$ cat src/rtl/neuron_loader.sv
// Host-side sequencer for the neuron array: streams the load protocol from a
// valid/ready config stream, runs annealing rounds and buffers readouts in a FIFO.
module neuron_loader #(
    parameter int FP_DATA_WIDTH   = 16,
    parameter int NEURON_ID_WIDTH = 9,
    parameter int RUN_CNT_WIDTH   = 16,
    parameter int RD_FIFO_DEPTH   = 32
) (
    input  logic                       clk,
    input  logic                       reset,
    input  logic                       start,
    input  logic [NEURON_ID_WIDTH-1:0] active_neurons,
    input  logic [RUN_CNT_WIDTH-1:0]   run_cycles,
    input  logic [7:0]                 num_rounds,
    input  logic [FP_DATA_WIDTH-1:0]   mu_ext,
    input  logic                       cfg_valid,
    output logic                       cfg_ready,
    input  logic [FP_DATA_WIDTH-1:0]   cfg_data,
    output logic [FP_DATA_WIDTH-1:0]   ins,
    output logic                       rd,
    input  logic [FP_DATA_WIDTH-1:0]   outs,
    output logic                       rd_valid,
    input  logic                       rd_ready,
    output logic [FP_DATA_WIDTH-1:0]   rd_data,
    output logic                       busy,
    output logic                       done,
    output logic                       err
);
    localparam int AW   = $clog2(RD_FIFO_DEPTH);
    localparam int CNTW = AW + 1;
    localparam int SW   = NEURON_ID_WIDTH + 2;
    localparam int CW   = (CNTW > 6) ? CNTW : 6;
    localparam logic [NEURON_ID_WIDTH-1:0] N_MAX = {{(NEURON_ID_WIDTH-1){1'b1}}, 1'b0};

    localparam logic [3:0] S_IDLE      = 4'd0;
    localparam logic [3:0] S_SEND_N    = 4'd1;
    localparam logic [3:0] S_SEND_SYNC = 4'd2;
    localparam logic [3:0] S_LOAD      = 4'd3;
    localparam logic [3:0] S_RUN       = 4'd4;
    localparam logic [3:0] S_RD_REQ    = 4'd5;
    localparam logic [3:0] S_RD_CAP    = 4'd6;
    localparam logic [3:0] S_DONE      = 4'd7;
    localparam logic [3:0] S_ERR       = 4'd8;

    logic [3:0]                 state;
    logic [NEURON_ID_WIDTH-1:0] n_reg;
    logic [RUN_CNT_WIDTH-1:0]   r_reg;
    logic [RUN_CNT_WIDTH-1:0]   run_cnt;
    logic [7:0]                 k_reg;
    logic [7:0]                 round_cnt;
    logic [SW-1:0]              slot;
    logic [5:0]                 cap_cnt;

    logic [FP_DATA_WIDTH-1:0] mem [RD_FIFO_DEPTH];
    logic [AW-1:0]            wr_ptr;
    logic [AW-1:0]            rd_ptr;
    logic [CNTW-1:0]          fifo_cnt;

    logic          start_ok;
    logic [5:0]    w;
    logic [SW-1:0] last_slot;
    logic [CW-1:0] free;
    logic          room;
    logic          run_reached;
    logic          push;
    logic          pop;

    assign start_ok    = (active_neurons != '0) && (active_neurons <= N_MAX) &&
                         (run_cycles != '0) && (num_rounds != 8'd0);
    assign w           = 6'(n_reg >> 4) + 6'd1;
    assign last_slot   = {n_reg, 2'b00} - SW'(1);
    assign free        = CW'(RD_FIFO_DEPTH) - CW'(fifo_cnt);
    // A readout is only requested once its whole burst is guaranteed to fit.
    assign room        = free >= CW'(w);
    assign run_reached = run_cnt >= (r_reg - RUN_CNT_WIDTH'(1));
    assign push        = (state == S_RD_CAP);
    assign pop         = rd_valid && rd_ready;

    assign cfg_ready = (state == S_LOAD);
    assign rd        = (state == S_RD_REQ);
    assign done      = (state == S_DONE);
    assign err       = (state == S_ERR);
    assign busy      = (state != S_IDLE) && (state != S_ERR);
    assign rd_valid  = (fifo_cnt != '0);
    assign rd_data   = rd_valid ? mem[rd_ptr] : '0;

    always_comb begin
        ins = '0;
        case (state)
            S_SEND_N:    ins = FP_DATA_WIDTH'(n_reg);
            S_SEND_SYNC: ins = '1;
            S_LOAD:      ins = cfg_valid ? cfg_data : '0;
            S_RUN, S_RD_REQ, S_RD_CAP, S_DONE: ins = mu_ext;
            default:     ins = '0;
        endcase
    end

    always_ff @(posedge clk) begin
        if (reset) begin
            state     <= S_IDLE;
            n_reg     <= '0;
            r_reg     <= '0;
            k_reg     <= '0;
            run_cnt   <= '0;
            round_cnt <= '0;
            slot      <= '0;
            cap_cnt   <= '0;
        end else begin
            case (state)
                S_IDLE: if (start) begin
                    n_reg     <= active_neurons;
                    r_reg     <= run_cycles;
                    k_reg     <= num_rounds;
                    run_cnt   <= '0;
                    round_cnt <= '0;
                    slot      <= '0;
                    state     <= start_ok ? S_SEND_N : S_ERR;
                end
                S_SEND_N:    state <= S_SEND_SYNC;
                S_SEND_SYNC: state <= S_LOAD;
                S_LOAD: begin
                    // The array has no stall, so a missing word is fatal.
                    if (!cfg_valid) begin
                        state <= S_ERR;
                    end else if (slot == last_slot) begin
                        slot    <= '0;
                        run_cnt <= '0;
                        state   <= S_RUN;
                    end else begin
                        slot <= slot + SW'(1);
                    end
                end
                S_RUN: begin
                    if (!run_reached) run_cnt <= run_cnt + RUN_CNT_WIDTH'(1);
                    else if (room)    state   <= S_RD_REQ;
                end
                S_RD_REQ: begin
                    cap_cnt <= '0;
                    state   <= S_RD_CAP;
                end
                S_RD_CAP: begin
                    if (cap_cnt == w - 6'd1) begin
                        round_cnt <= round_cnt + 8'd1;
                        run_cnt   <= '0;
                        state     <= (round_cnt + 8'd1 == k_reg) ? S_DONE : S_RUN;
                    end else begin
                        cap_cnt <= cap_cnt + 6'd1;
                    end
                end
                S_DONE:  state <= S_IDLE;
                S_ERR:   state <= S_ERR;
                default: state <= S_IDLE;
            endcase
        end
    end

    always_ff @(posedge clk) begin
        if (reset) begin
            wr_ptr   <= '0;
            rd_ptr   <= '0;
            fifo_cnt <= '0;
        end else begin
            if (push) wr_ptr <= wr_ptr + AW'(1);
            if (pop)  rd_ptr <= rd_ptr + AW'(1);
            fifo_cnt <= fifo_cnt + CNTW'(push) - CNTW'(pop);
        end
    end

    always_ff @(posedge clk) begin
        if (push) mem[wr_ptr] <= outs;
    end
endmodule

$ cat config.mk
export PLATFORM = asap7
export DESIGN_NAME = neuron_loader
export DESIGN_NICKNAME = d
export VERILOG_FILES = /design/src/rtl/neuron_loader.sv
export SDC_FILE = /design/constraint.sdc
export NUM_CORES = 1
export LEC_CHECK = 0
export BUFFER_PORTS_ARGS = -buffer_cell BUFx3_ASAP7_75t_R
export CAP_MARGIN = 20
export CORE_UTILIZATION = 40
export CORNER = BC
export CTS_BUF_LIST = BUFx8_ASAP7_75t_R BUFx16f_ASAP7_75t_R
export DETAILED_ROUTE_END_ITERATION = 8
export PLACE_DENSITY_LB_ADDON = 0.15
export REMOVE_ABC_BUFFERS = 1
export SYNTH_ARGS = -nofsm -noshare
export SYNTH_HDL_FRONTEND = slang
export SYNTH_SLANG_ARGS = --single-unit
$ cat constraint.sdc
# times in ps, capacitances in fF
create_clock -name clk -period 856 [get_ports clk]
set_input_delay 128.4 -clock clk [delete_from_list [all_inputs] [get_ports clk]]
set_output_delay 128.4 -clock clk [all_outputs]
set_load 3 [all_outputs]
==> results of run 1 <==
-- Yosys cell counts, drive strengths merged (4+ instances only) --
library cell and count:
AO221 18, OR3 195, OR4 21, NAND2 369, AOI21 16, AND3 133, OR2 22, AND4 35
AO32 6, AND2 49, XNOR2 34, AOI211 14, NAND3 5, INV 314, BUF 309, OA22 4
OAI21 18, XOR2 23, OR5 6, AO21 511, OA21 82, AND5 8, NOR2 506, DFFHQN 611
OA211 297
-- per-stage QoR --
step	hold WS [ps]	power (mW)	setup TNS [ps]	setup WS, ps	instances
final	45.3	3.18	0	275	3853
after global routing	46.4	3.28	0	261	3853
after CTS	45.4	3.20	0	289	3842
after detailed placement	44.8	2.41	0	368	3779
after global placement	44.9	2.41	0	334	3769
after floorplan	44.1	2.84	-10103	-653	3312
-- final timing paths --
check / start / endpoint / slack (ps) / cells after the start
setup / recovery: flip-flop / rd_data[3] / 275 / 10
hold / removal: mem[30][7] / mem[30][7] / 45 / 2
setup reg to reg: state[2] / mem[7][4] / 474 / 8
hold reg to reg: mem[30][7] / mem[30][7] / 45 / 2
-- tightest hold or removal path: stages, from the launching register on --
cell and delay (ps):
DFFHQNx1 39, NAND2x1 7, OA21x2 11
-- kinds of logic (layout without fill, tap and decap cells) --
kind of cell               after synthesis  in the layout  share of synthesized area
xor gates and xnor gates                57             57                     0.0206
buffers and inverters                  623            547                     0.0830
AOI/OAI and AO/OA                      976            976                      0.224
and+or+nand+nor                       1351           1351                      0.271
adders and majority gates                3              3                    0.00105
DFF                                    611            611                      0.400
-- routing by layer --
metal / up-vias / wire [µm]
M1: 11900 / -
M7: - / 0
M3: 981 / 4700
M5: 0 / 129
M6: 0 / 0
M2: 16700 / 4470
M4: 96 / 541
-- where the power goes --
group | switching, mW | internal (mW) | leakage (nW) | total (mW)
Combinational | 0.572 | 0.562 | 209 | 1.13
Clock | 0.404 | 0.402 | 12.9 | 0.806
Sequential | 0.0817 | 1.16 | 101 | 1.24
Total | 1.06 | 2.12 | 323 | 3.18
-- layout make-up --
class	count	area share
clock buffers	42	0.0256
clock inverters	21	0.00506
inverters	314	0.0297
multi-input cells	2387	0.497
flip-flops and latches	611	0.384
well taps	308	0.0194
repair buffers	170	0.0392
==> metrics, run 1 <==
status completed; arrival time at the worst endpoint 453 ps; TritonCTS Buffers 35; GPL Wtd Cong 0.541; share of flip-flops with an asynchronous set or reset 0; share of cells above drive strength 1 0.212; Synth Cell Area 445 µm²; area share of the largest cell type after synthesis 0.400; Required @ worst endpoint 728 ps; top post-synthesis cells by area DFFHQNx1, AO21x1, NOR2x1; minimum clock period 581 ps; via count 29600; CP delay by family, top buffers and inverters; Max Cap Viol 0; I/O pin total 124; Max Fanout on Critical Path 43; CP max stage cell DFFHQNx2; clk sink count 611; most frequent cells in the layout DFFHQNx1, AO21x1, NOR2x1, NAND2x1, INVx1; Synth cell types 44; Buf+Inv Stages, Crit Path 5; most used routing layer in global routing M2; vias in the first global route 25900; Final Hold Viols 0; drt initial violations 654; Filler cells 5647; Placed Area 447 µm²; synthesized area per cell 0.123 µm²; crit end category output pin; post-synthesis instance total 3621; Finished Core Util 0.419; first-pass GRT wire length 14800 µm; ys flop type DFFHQNx1; FMAX 1720 MHz; CP startpoint kind flip-flop; Hold-fix buffers, CTS 0; M2 global-route usage 0.231; full die area 1250 µm²; hold crit path type flip-flop to flip-flop; M3 usage 0.187; GRT overflow 0; die height 35.4 µm; Detail Route Antenna Nets 0; WL/cell 2.56 µm; DRC errors left 0; peak supply drop 2430 µV; final instance area 464 µm²; Die W 35.4 µm; worst-margin pin slew 217 ps; Initial Util 0.403; # diodes 0; clock root buffer BUFx8; Layout Nets 3606; CP peak stage delay 75 ps; FF+latch count, synth 611; Rel. slew slack 0.321; Reg clk slew, reported paths 14 ps; max FFs per register 512; area of the multi-input gates 230 µm²; Clock Latency Late Sink 76 ps; Global Route Usage Sum 0.0920; largest area contributor in the netlist DFFHQNx1; post-cts resize count 0; Setup Crit Path Kind flip-flop to output pin; Max Buffers Root-to-Sink 3; Setup Buffers After CTS 0; port bufs 123; synth warn 1; Reg area 178 µm²; largest net degree at the start of global routing 94; final setup violation count 0; DR vias/cell 7.69; Slew Viols, Final 0; H-Tree Level Count 2; CTS tree built; most common cell after layout, fill and taps aside DFFHQNx1; RSZ-0062 raised after global routing false; Routed WL 9850 µm; DP Wirelength 5990 µm; Layout area overhead 4.09%; Core Rows 123; Final Skew 8.49 ps; drt first pass iters 4; Core ar. 1110 µm²; GR Layer Usage M4 0.0178; critical-path cell list INVx2, BUFx16f, BUFx16f, BUFx3, OA211x2, OR3x1, AND3x1, OR3x1, AND3x1, BUFx3; P_leak 323 nW; crit share post-route 0.679; power density over cell area 6860 nW/µm²; sequential fraction of the synthesis area 0.400
No activity file was read; power rests on OpenSTA's default activity.
==> run 2, diff against run 1 <==
- ABC_AREA: unset -> 1
- clock period: 856 -> 599 ps (I/O delays scaled with it)
==> metrics, run 2 <==
status completed (unchanged); Comb pwr share 0.374 (was 0.356); full die area 1250 µm² (about the same); top-count cell post-synth OA21x2 (was DFFHQNx1); top post-synthesis cells by count OA21x2, DFFHQNx1, NAND2x1 (was DFFHQNx1, AO21x1, NOR2x1); Pint 3.19 mW (was 2.12 mW); TritonCTS Buffers 35 (unchanged); GPL Wtd Cong 0.564 (was 0.541); Slew Viols, Final 0 (unchanged); Global Route Usage Sum 0.0990 (was 0.0920); hold crit path type input port to flip-flop (was flip-flop to flip-flop); sequential fraction of the synthesis area 0.400 (about the same); FF+latch count, synth 611 (unchanged); Max Fanout on Critical Path 91 (was 43); post-cts resize count 0 (unchanged); CP startpoint kind flip-flop (unchanged); M4 wire length 681 µm (was 541 µm); Max Cap Viol 0 (unchanged); largest net degree at the start of global routing 144 (was 94); most frequent cells in the layout OA21x2, DFFHQNx1, NAND2x1, AO21x1, BUFx3 (was DFFHQNx1, AO21x1, NOR2x1, NAND2x1, INVx1); synthesized area per cell 0.128 µm² (was 0.123 µm²); Setup Crit Path Kind flip-flop to output pin (unchanged); DP Wirelength 6500 µm (was 5990 µm); drt first pass iters 4 (unchanged); Initial Util 0.402 (was 0.403); critical-path cell list BUFx6f, BUFx16f, AO21x1, AO21x1, AO21x1, AO21x1, AO21x1, OA21x2, NOR2x1, BUFx3 (was INVx2, BUFx16f, BUFx16f, BUFx3, OA211x2, OR3x1, AND3x1, OR3x1, AND3x1, BUFx3); Clock Latency Late Sink 74 ps (was 76 ps); WL/cell 2.84 µm (was 2.56 µm); CP peak stage delay 74 ps (was 75 ps); Core Rows 123 (unchanged); Synth Cell Area 445 µm² (about the same); I/O pin total 124 (unchanged); M2 Wirelength 4560 µm (was 4470 µm); sw power 1.62 mW (was 1.06 mW); DR vias/cell 8.20 (was 7.69); Final Hold Viols 0 (unchanged); Routed WL 10700 µm (was 9850 µm); P_leak 317 nW (was 323 nW); crit share post-route 0.919; clock root buffer BUFx8 (unchanged); top post-synthesis cells by area DFFHQNx1, OA21x2, NAND2x1 (was DFFHQNx1, AO21x1, NOR2x1); power density over cell area 10300 nW/µm² (was 6860 nW/µm²); peak supply drop 5050 µV (was 2430 µV); via count 30700 (was 29600); Reg clk slew, reported paths 14 ps (about the same); vias in the first global route 27600 (was 25900); Hold Slack 36.9 ps (was 45.3 ps); die height 35.4 µm (about the same); synth warn 1 (unchanged); clk sink count 611 (unchanged); largest area contributor in the netlist DFFHQNx1 (unchanged); DRC errors left 0 (unchanged); Total Neg Setup Slack 0 ps (unchanged); Rel. slew slack 0.262 (was 0.321); first-pass GRT wire length 15800 µm (was 14800 µm); post-synthesis instance total 3485 (was 3621); Die W 35.4 µm (about the same); Setup Buffers After CTS 0 (unchanged); Sw Ratio 0.336 (was 0.333); CTS tree built (unchanged); share of cells above drive strength 1 0.311 (was 0.212); Layout Nets 3500 (was 3606); clock share of power 0.256 (was 0.254); Filler cells 5285 (was 5647); H-Tree Level Count 2 (unchanged); drt initial violations 527 (was 654); RSZ-0062 raised after global routing false (unchanged); share of total power in sequential cells 0.370 (was 0.390); Max Buffers Root-to-Sink 3 (unchanged); M3 routed WL 5180 µm (was 4700 µm); Synth cell types 38 (was 44); max FFs per register 512 (unchanged); crit end category output pin (unchanged); final setup violation count 0 (unchanged); minimum clock period 551 ps; most common cell after layout, fill and taps aside OA21x2 (was DFFHQNx1); GRT overflow 0 (unchanged); Layout area overhead 4.87% (was 4.09%); ys flop type DFFHQNx1 (unchanged); share of flip-flops with an asynchronous set or reset 0 (unchanged); Core ar. 1110 µm² (unchanged); worst-margin pin slew 236 ps (was 217 ps); CP max stage cell DFFHQNx3 (was DFFHQNx2); # diodes 0 (unchanged); Detail Route Antenna Nets 0 (unchanged); CP dominant cell by count AO21x1; Final Skew 8.52 ps (was 8.49 ps); arrival time at the worst endpoint 461 ps (was 453 ps); FMAX 1820 MHz; Required @ worst endpoint 509 ps (was 728 ps); area share of the largest cell type after synthesis 0.400 (about the same); Hold-fix buffers, CTS 0 (unchanged); port bufs 123 (unchanged)
## run 2: cell count changes after synthesis, moves of 177 or more
cell and change:
OR3x1 -180, NOR2x1 -371, NAND2x1 +234, OA211x2 -260, OA21x2 +576, INVx1 -177
## run 2: final timing paths
kind	startpoint	endpoint	slack, ps	cells after the start
worst min-delay path	run_cycles[11]	r_reg[11]	37	2
worst min register to register	mem[23][14]	mem[23][14]	45	2
worst max register to register	r_reg[0]	run_cnt[15]	236	14
worst max-delay path	flip-flop	rd_data[5]	48	10
## run 2: area by class of cell
| cell class | count | area [µm²] | share of cell area |
|---|---|---|---|
| Sequential cell | 611 | 178 | 0.382 |
| Multi-Input combinational cell | 2448 | 239 | 0.512 |
| Timing Repair Buffer | 180 | 19.1 | 0.0410 |
| Tap cell | 308 | 8.98 | 0.0192 |
| Inverter | 137 | 6.07 | 0.0130 |
| Clock inverter | 17 | 1.79 | 0.00384 |
| Clock buffer | 46 | 13.4 | 0.0288 |
## run 2: per-layer routing
metal	part of all wire	track usage	vias to the layer above
M5	0.022	0.0158	0
M3	0.49	0.204	1380
M1	-	-	11600
M7	0	0	-
M2	0.43	0.245	17500
M4	0.064	0.0148	182
M6	0	0	0
## run 2: power groups by stage
stage                     clock network (mW)  registers (mW)  logic, mW
final                                   1.23            1.78       1.80
after global routing                    1.29            1.78       1.88
after global placement                     0            1.83       1.76
after CTS                               1.25            1.78       1.80
after detailed placement                   0            1.83       1.80
after floorplan                            0            1.86       1.56
## run 2: kinds of logic after synthesis
logic type | synth area share
buf+inv | 0.0626
xor+xnor | 0.0198
fa+ha+maj | 0.00105
compound gates | 0.313
flops | 0.400
simple gates | 0.203
## run 2: critical path: cells and delay by family (launching register included)
| kind | cells | cell delay (ps) |
|---|---|---|
| flops | 1 | 74 |
| buf+inv | 3 | 88 |
| simple gates | 1 | 9 |
| compound gates | 6 | 119 |
## run 2: metrics by stage
| step | total power [mW] | util | worst slack (ps) | cell area [µm²] | cells |
|---|---|---|---|---|---|
| 2_1_floorplan | 3.42 | - | -1255 | 423 | 3196 |
| 4_1_cts | 4.83 | 0.419 | 51.9 | 464 | 3735 |
| 3_3_place_gp | 3.59 | 0.404 | 140 | 447 | 3666 |
| 3_5_place_dp | 3.63 | 0.405 | 136 | 449 | 3672 |
| 6_report | 4.81 | 0.422 | 48.2 | 467 | 3747 |
| 5_1_grt | 4.95 | 0.422 | 42.0 | 467 | 3747 |
==> run 3, diff against run 2 <==
- PLACE_DENSITY: unset -> 0.56
- PLACE_DENSITY_LB_ADDON: 0.15 -> unset
==> metrics, run 3 (synthesis gave the netlist of run 2 again) <==
TritonCTS Buffers 35 (unchanged); worst-margin pin slew 262 ps (was 236 ps); port bufs 123 (unchanged); Slew Viols, Final 0 (unchanged); H-Tree Level Count 2 (unchanged); Clock Latency Late Sink 77 ps (was 74 ps); Worst Hold Path EP k_reg[3] (was r_reg[11]); Max Buffers Root-to-Sink 3 (unchanged); Setup Buffers After CTS 0 (unchanged); reg-to-reg startpoint r_reg[0] (unchanged); CP dominant cell by count AO21x1 (unchanged); CP delay by family, top compound AO/OA/AOI/OAI gates (unchanged); CTS tree built (unchanged); M2 Wirelength 4680 µm (was 4560 µm); minimum clock period 511 ps (was 551 ps); vias in the first global route 26500 (was 27600); FMAX 1960 MHz (was 1820 MHz); # diodes 0 (unchanged); DR vias/cell 8.03 (was 8.20); DP Wirelength 6150 µm (was 6500 µm); I/O pin total 124 (unchanged); Layout Nets 3496 (was 3500); max FFs per register 512 (unchanged); Filler cells 5482 (was 5285); Buf+Inv Stages, Crit Path 2 (was 3); Core Rows 123 (unchanged); worst hold start num_rounds[3] (was run_cycles[11]); Core ar. 1110 µm² (unchanged); hold depth 2 (unchanged); power density over cell area 10300 nW/µm² (about the same); P_leak 312 nW (was 317 nW); Hold Slack 35.0 ps (was 36.9 ps); GPL Wtd Cong 0.555 (was 0.564); Initial Util 0.402 (unchanged); Die W 35.4 µm (unchanged); crit end category output pin (unchanged); drt initial violations 591 (was 527); GRT overflow 0 (unchanged); M4 wire length 583 µm (was 681 µm); DRC errors left 0 (unchanged); Max Fanout on Critical Path 109 (was 91); drt first pass iters 4 (unchanged); Global Route Usage Sum 0.0952 (was 0.0990); area of the multi-input gates 239 µm² (unchanged); post-cts resize count 0 (unchanged); first-pass GRT wire length 15300 µm (was 15800 µm); Required @ worst endpoint 509 ps (about the same); Routed WL 10200 µm (was 10700 µm); full die area 1250 µm² (unchanged); clock root buffer BUFx8 (unchanged); Layout area overhead 4.44% (was 4.87%); R2R depth 14 (unchanged); Reg area 178 µm² (unchanged); WL/cell 2.72 µm (was 2.84 µm); most frequent cells in the layout OA21x2, DFFHQNx1, NAND2x1, AO21x1, BUFx3 (unchanged); final setup violation count 0 (unchanged); peak supply drop 4490 µV (was 5050 µV); worst r2r dst run_cnt[11] (was run_cnt[15]); hold crit path type input port to flip-flop (unchanged); Total Neg Setup Slack 0 ps (unchanged); Rel. slew slack 0.181 (was 0.262); die height 35.4 µm (unchanged); clk sink count 611 (unchanged); Reg clk slew, reported paths 15 ps (was 14 ps); Final Skew 9.46 ps (was 8.52 ps); Detail Route Antenna Nets 0 (unchanged); CP peak stage delay 71 ps (was 74 ps); Max Cap Viol 0 (unchanged); most common cell after layout, fill and taps aside OA21x2 (unchanged); Setup Crit Path Kind flip-flop to output pin (unchanged); arrival time at the worst endpoint 422 ps (was 461 ps); critical-path cell list BUFx6f, AO21x1, AO21x1, AND2x2, AO21x1, AO21x1, AO21x1, OA21x2, NOR2x1, BUFx3 (was BUFx6f, BUFx16f, AO21x1, AO21x1, AO21x1, AO21x1, AO21x1, OA21x2, NOR2x1, BUFx3); setup slack, reg-to-reg 232 ps (was 236 ps); CP max stage cell DFFHQNx3 (unchanged); share of cells above drive strength 1 0.311 (about the same); via count 30100 (was 30700); Final Hold Viols 0 (unchanged); RSZ-0062 raised after global routing false (unchanged); CP startpoint kind flip-flop (unchanged); largest net degree at the start of global routing 110 (was 144); Hold-fix buffers, CTS 0 (unchanged); M3 routed WL 4700 µm (was 5180 µm); crit share post-route 0.854 (was 0.919); status completed (unchanged)
run 3: how the worst max path moves through the flow:
stage	start	endpoint	slack, ps	cells past startpoint
finish	flip-flop	rd_data[14]	88	10
global route	flip-flop	rd_data[14]	95	10
CTS	flip-flop	rd_data[8]	114	10
detailed placement	flip-flop	rd_data[8]	199	10
global placement	flip-flop	rd_data[8]	193	10
floorplan	flip-flop	rd_data[14]	-1255	9
run 3: through the flow:
step / setup WS (ps) / area (µm²) / utilization / total power [mW] / cells
after floorplan: -1255 / 423 / - / 3.42 / 3196
after global placement: 193 / 448 / 0.405 / 3.59 / 3675
after detailed placement: 199 / 449 / 0.406 / 3.59 / 3679
after CTS: 114 / 465 / 0.420 / 4.81 / 3743
after global routing: 94.8 / 465 / 0.420 / 4.94 / 3744
final: 87.5 / 465 / 0.420 / 4.79 / 3744
run 3: metal layers:
metal / global-route usage / vias up / part of all wire
M1: - / 11600 / -
M2: 0.248 / 17200 / 0.46
M3: 0.185 / 1117 / 0.46
M4: 0.0149 / 185 / 0.057
M5: 0.0158 / 0 / 0.023
M6: 0 / 0 / 0
M7: 0 / - / 0
run 3: worst reg2reg max path: cells and delay by family (launching register included):
| family | cells | stage delay [ps] |
|---|---|---|
| AND/OR/NAND/NOR | 9 | 195 |
| AO/OA/AOI/OAI | 5 | 101 |
| flip-flops | 1 | 57 |
run 3: cell type report:
type / instances / area share
well taps: 308 / 0.0193
clock inverters: 19 / 0.00502
multi-input cells: 2448 / 0.514
inverters: 137 / 0.0130
flip-flops and latches: 611 / 0.383
repair buffers: 176 / 0.0360
clock buffers: 45 / 0.0289
run 3: power by group:
part           total (mW)  internal, mW  switching [mW]
Clock                1.25         0.653           0.600
Sequential           1.76          1.67          0.0907
Combinational        1.78         0.860           0.916
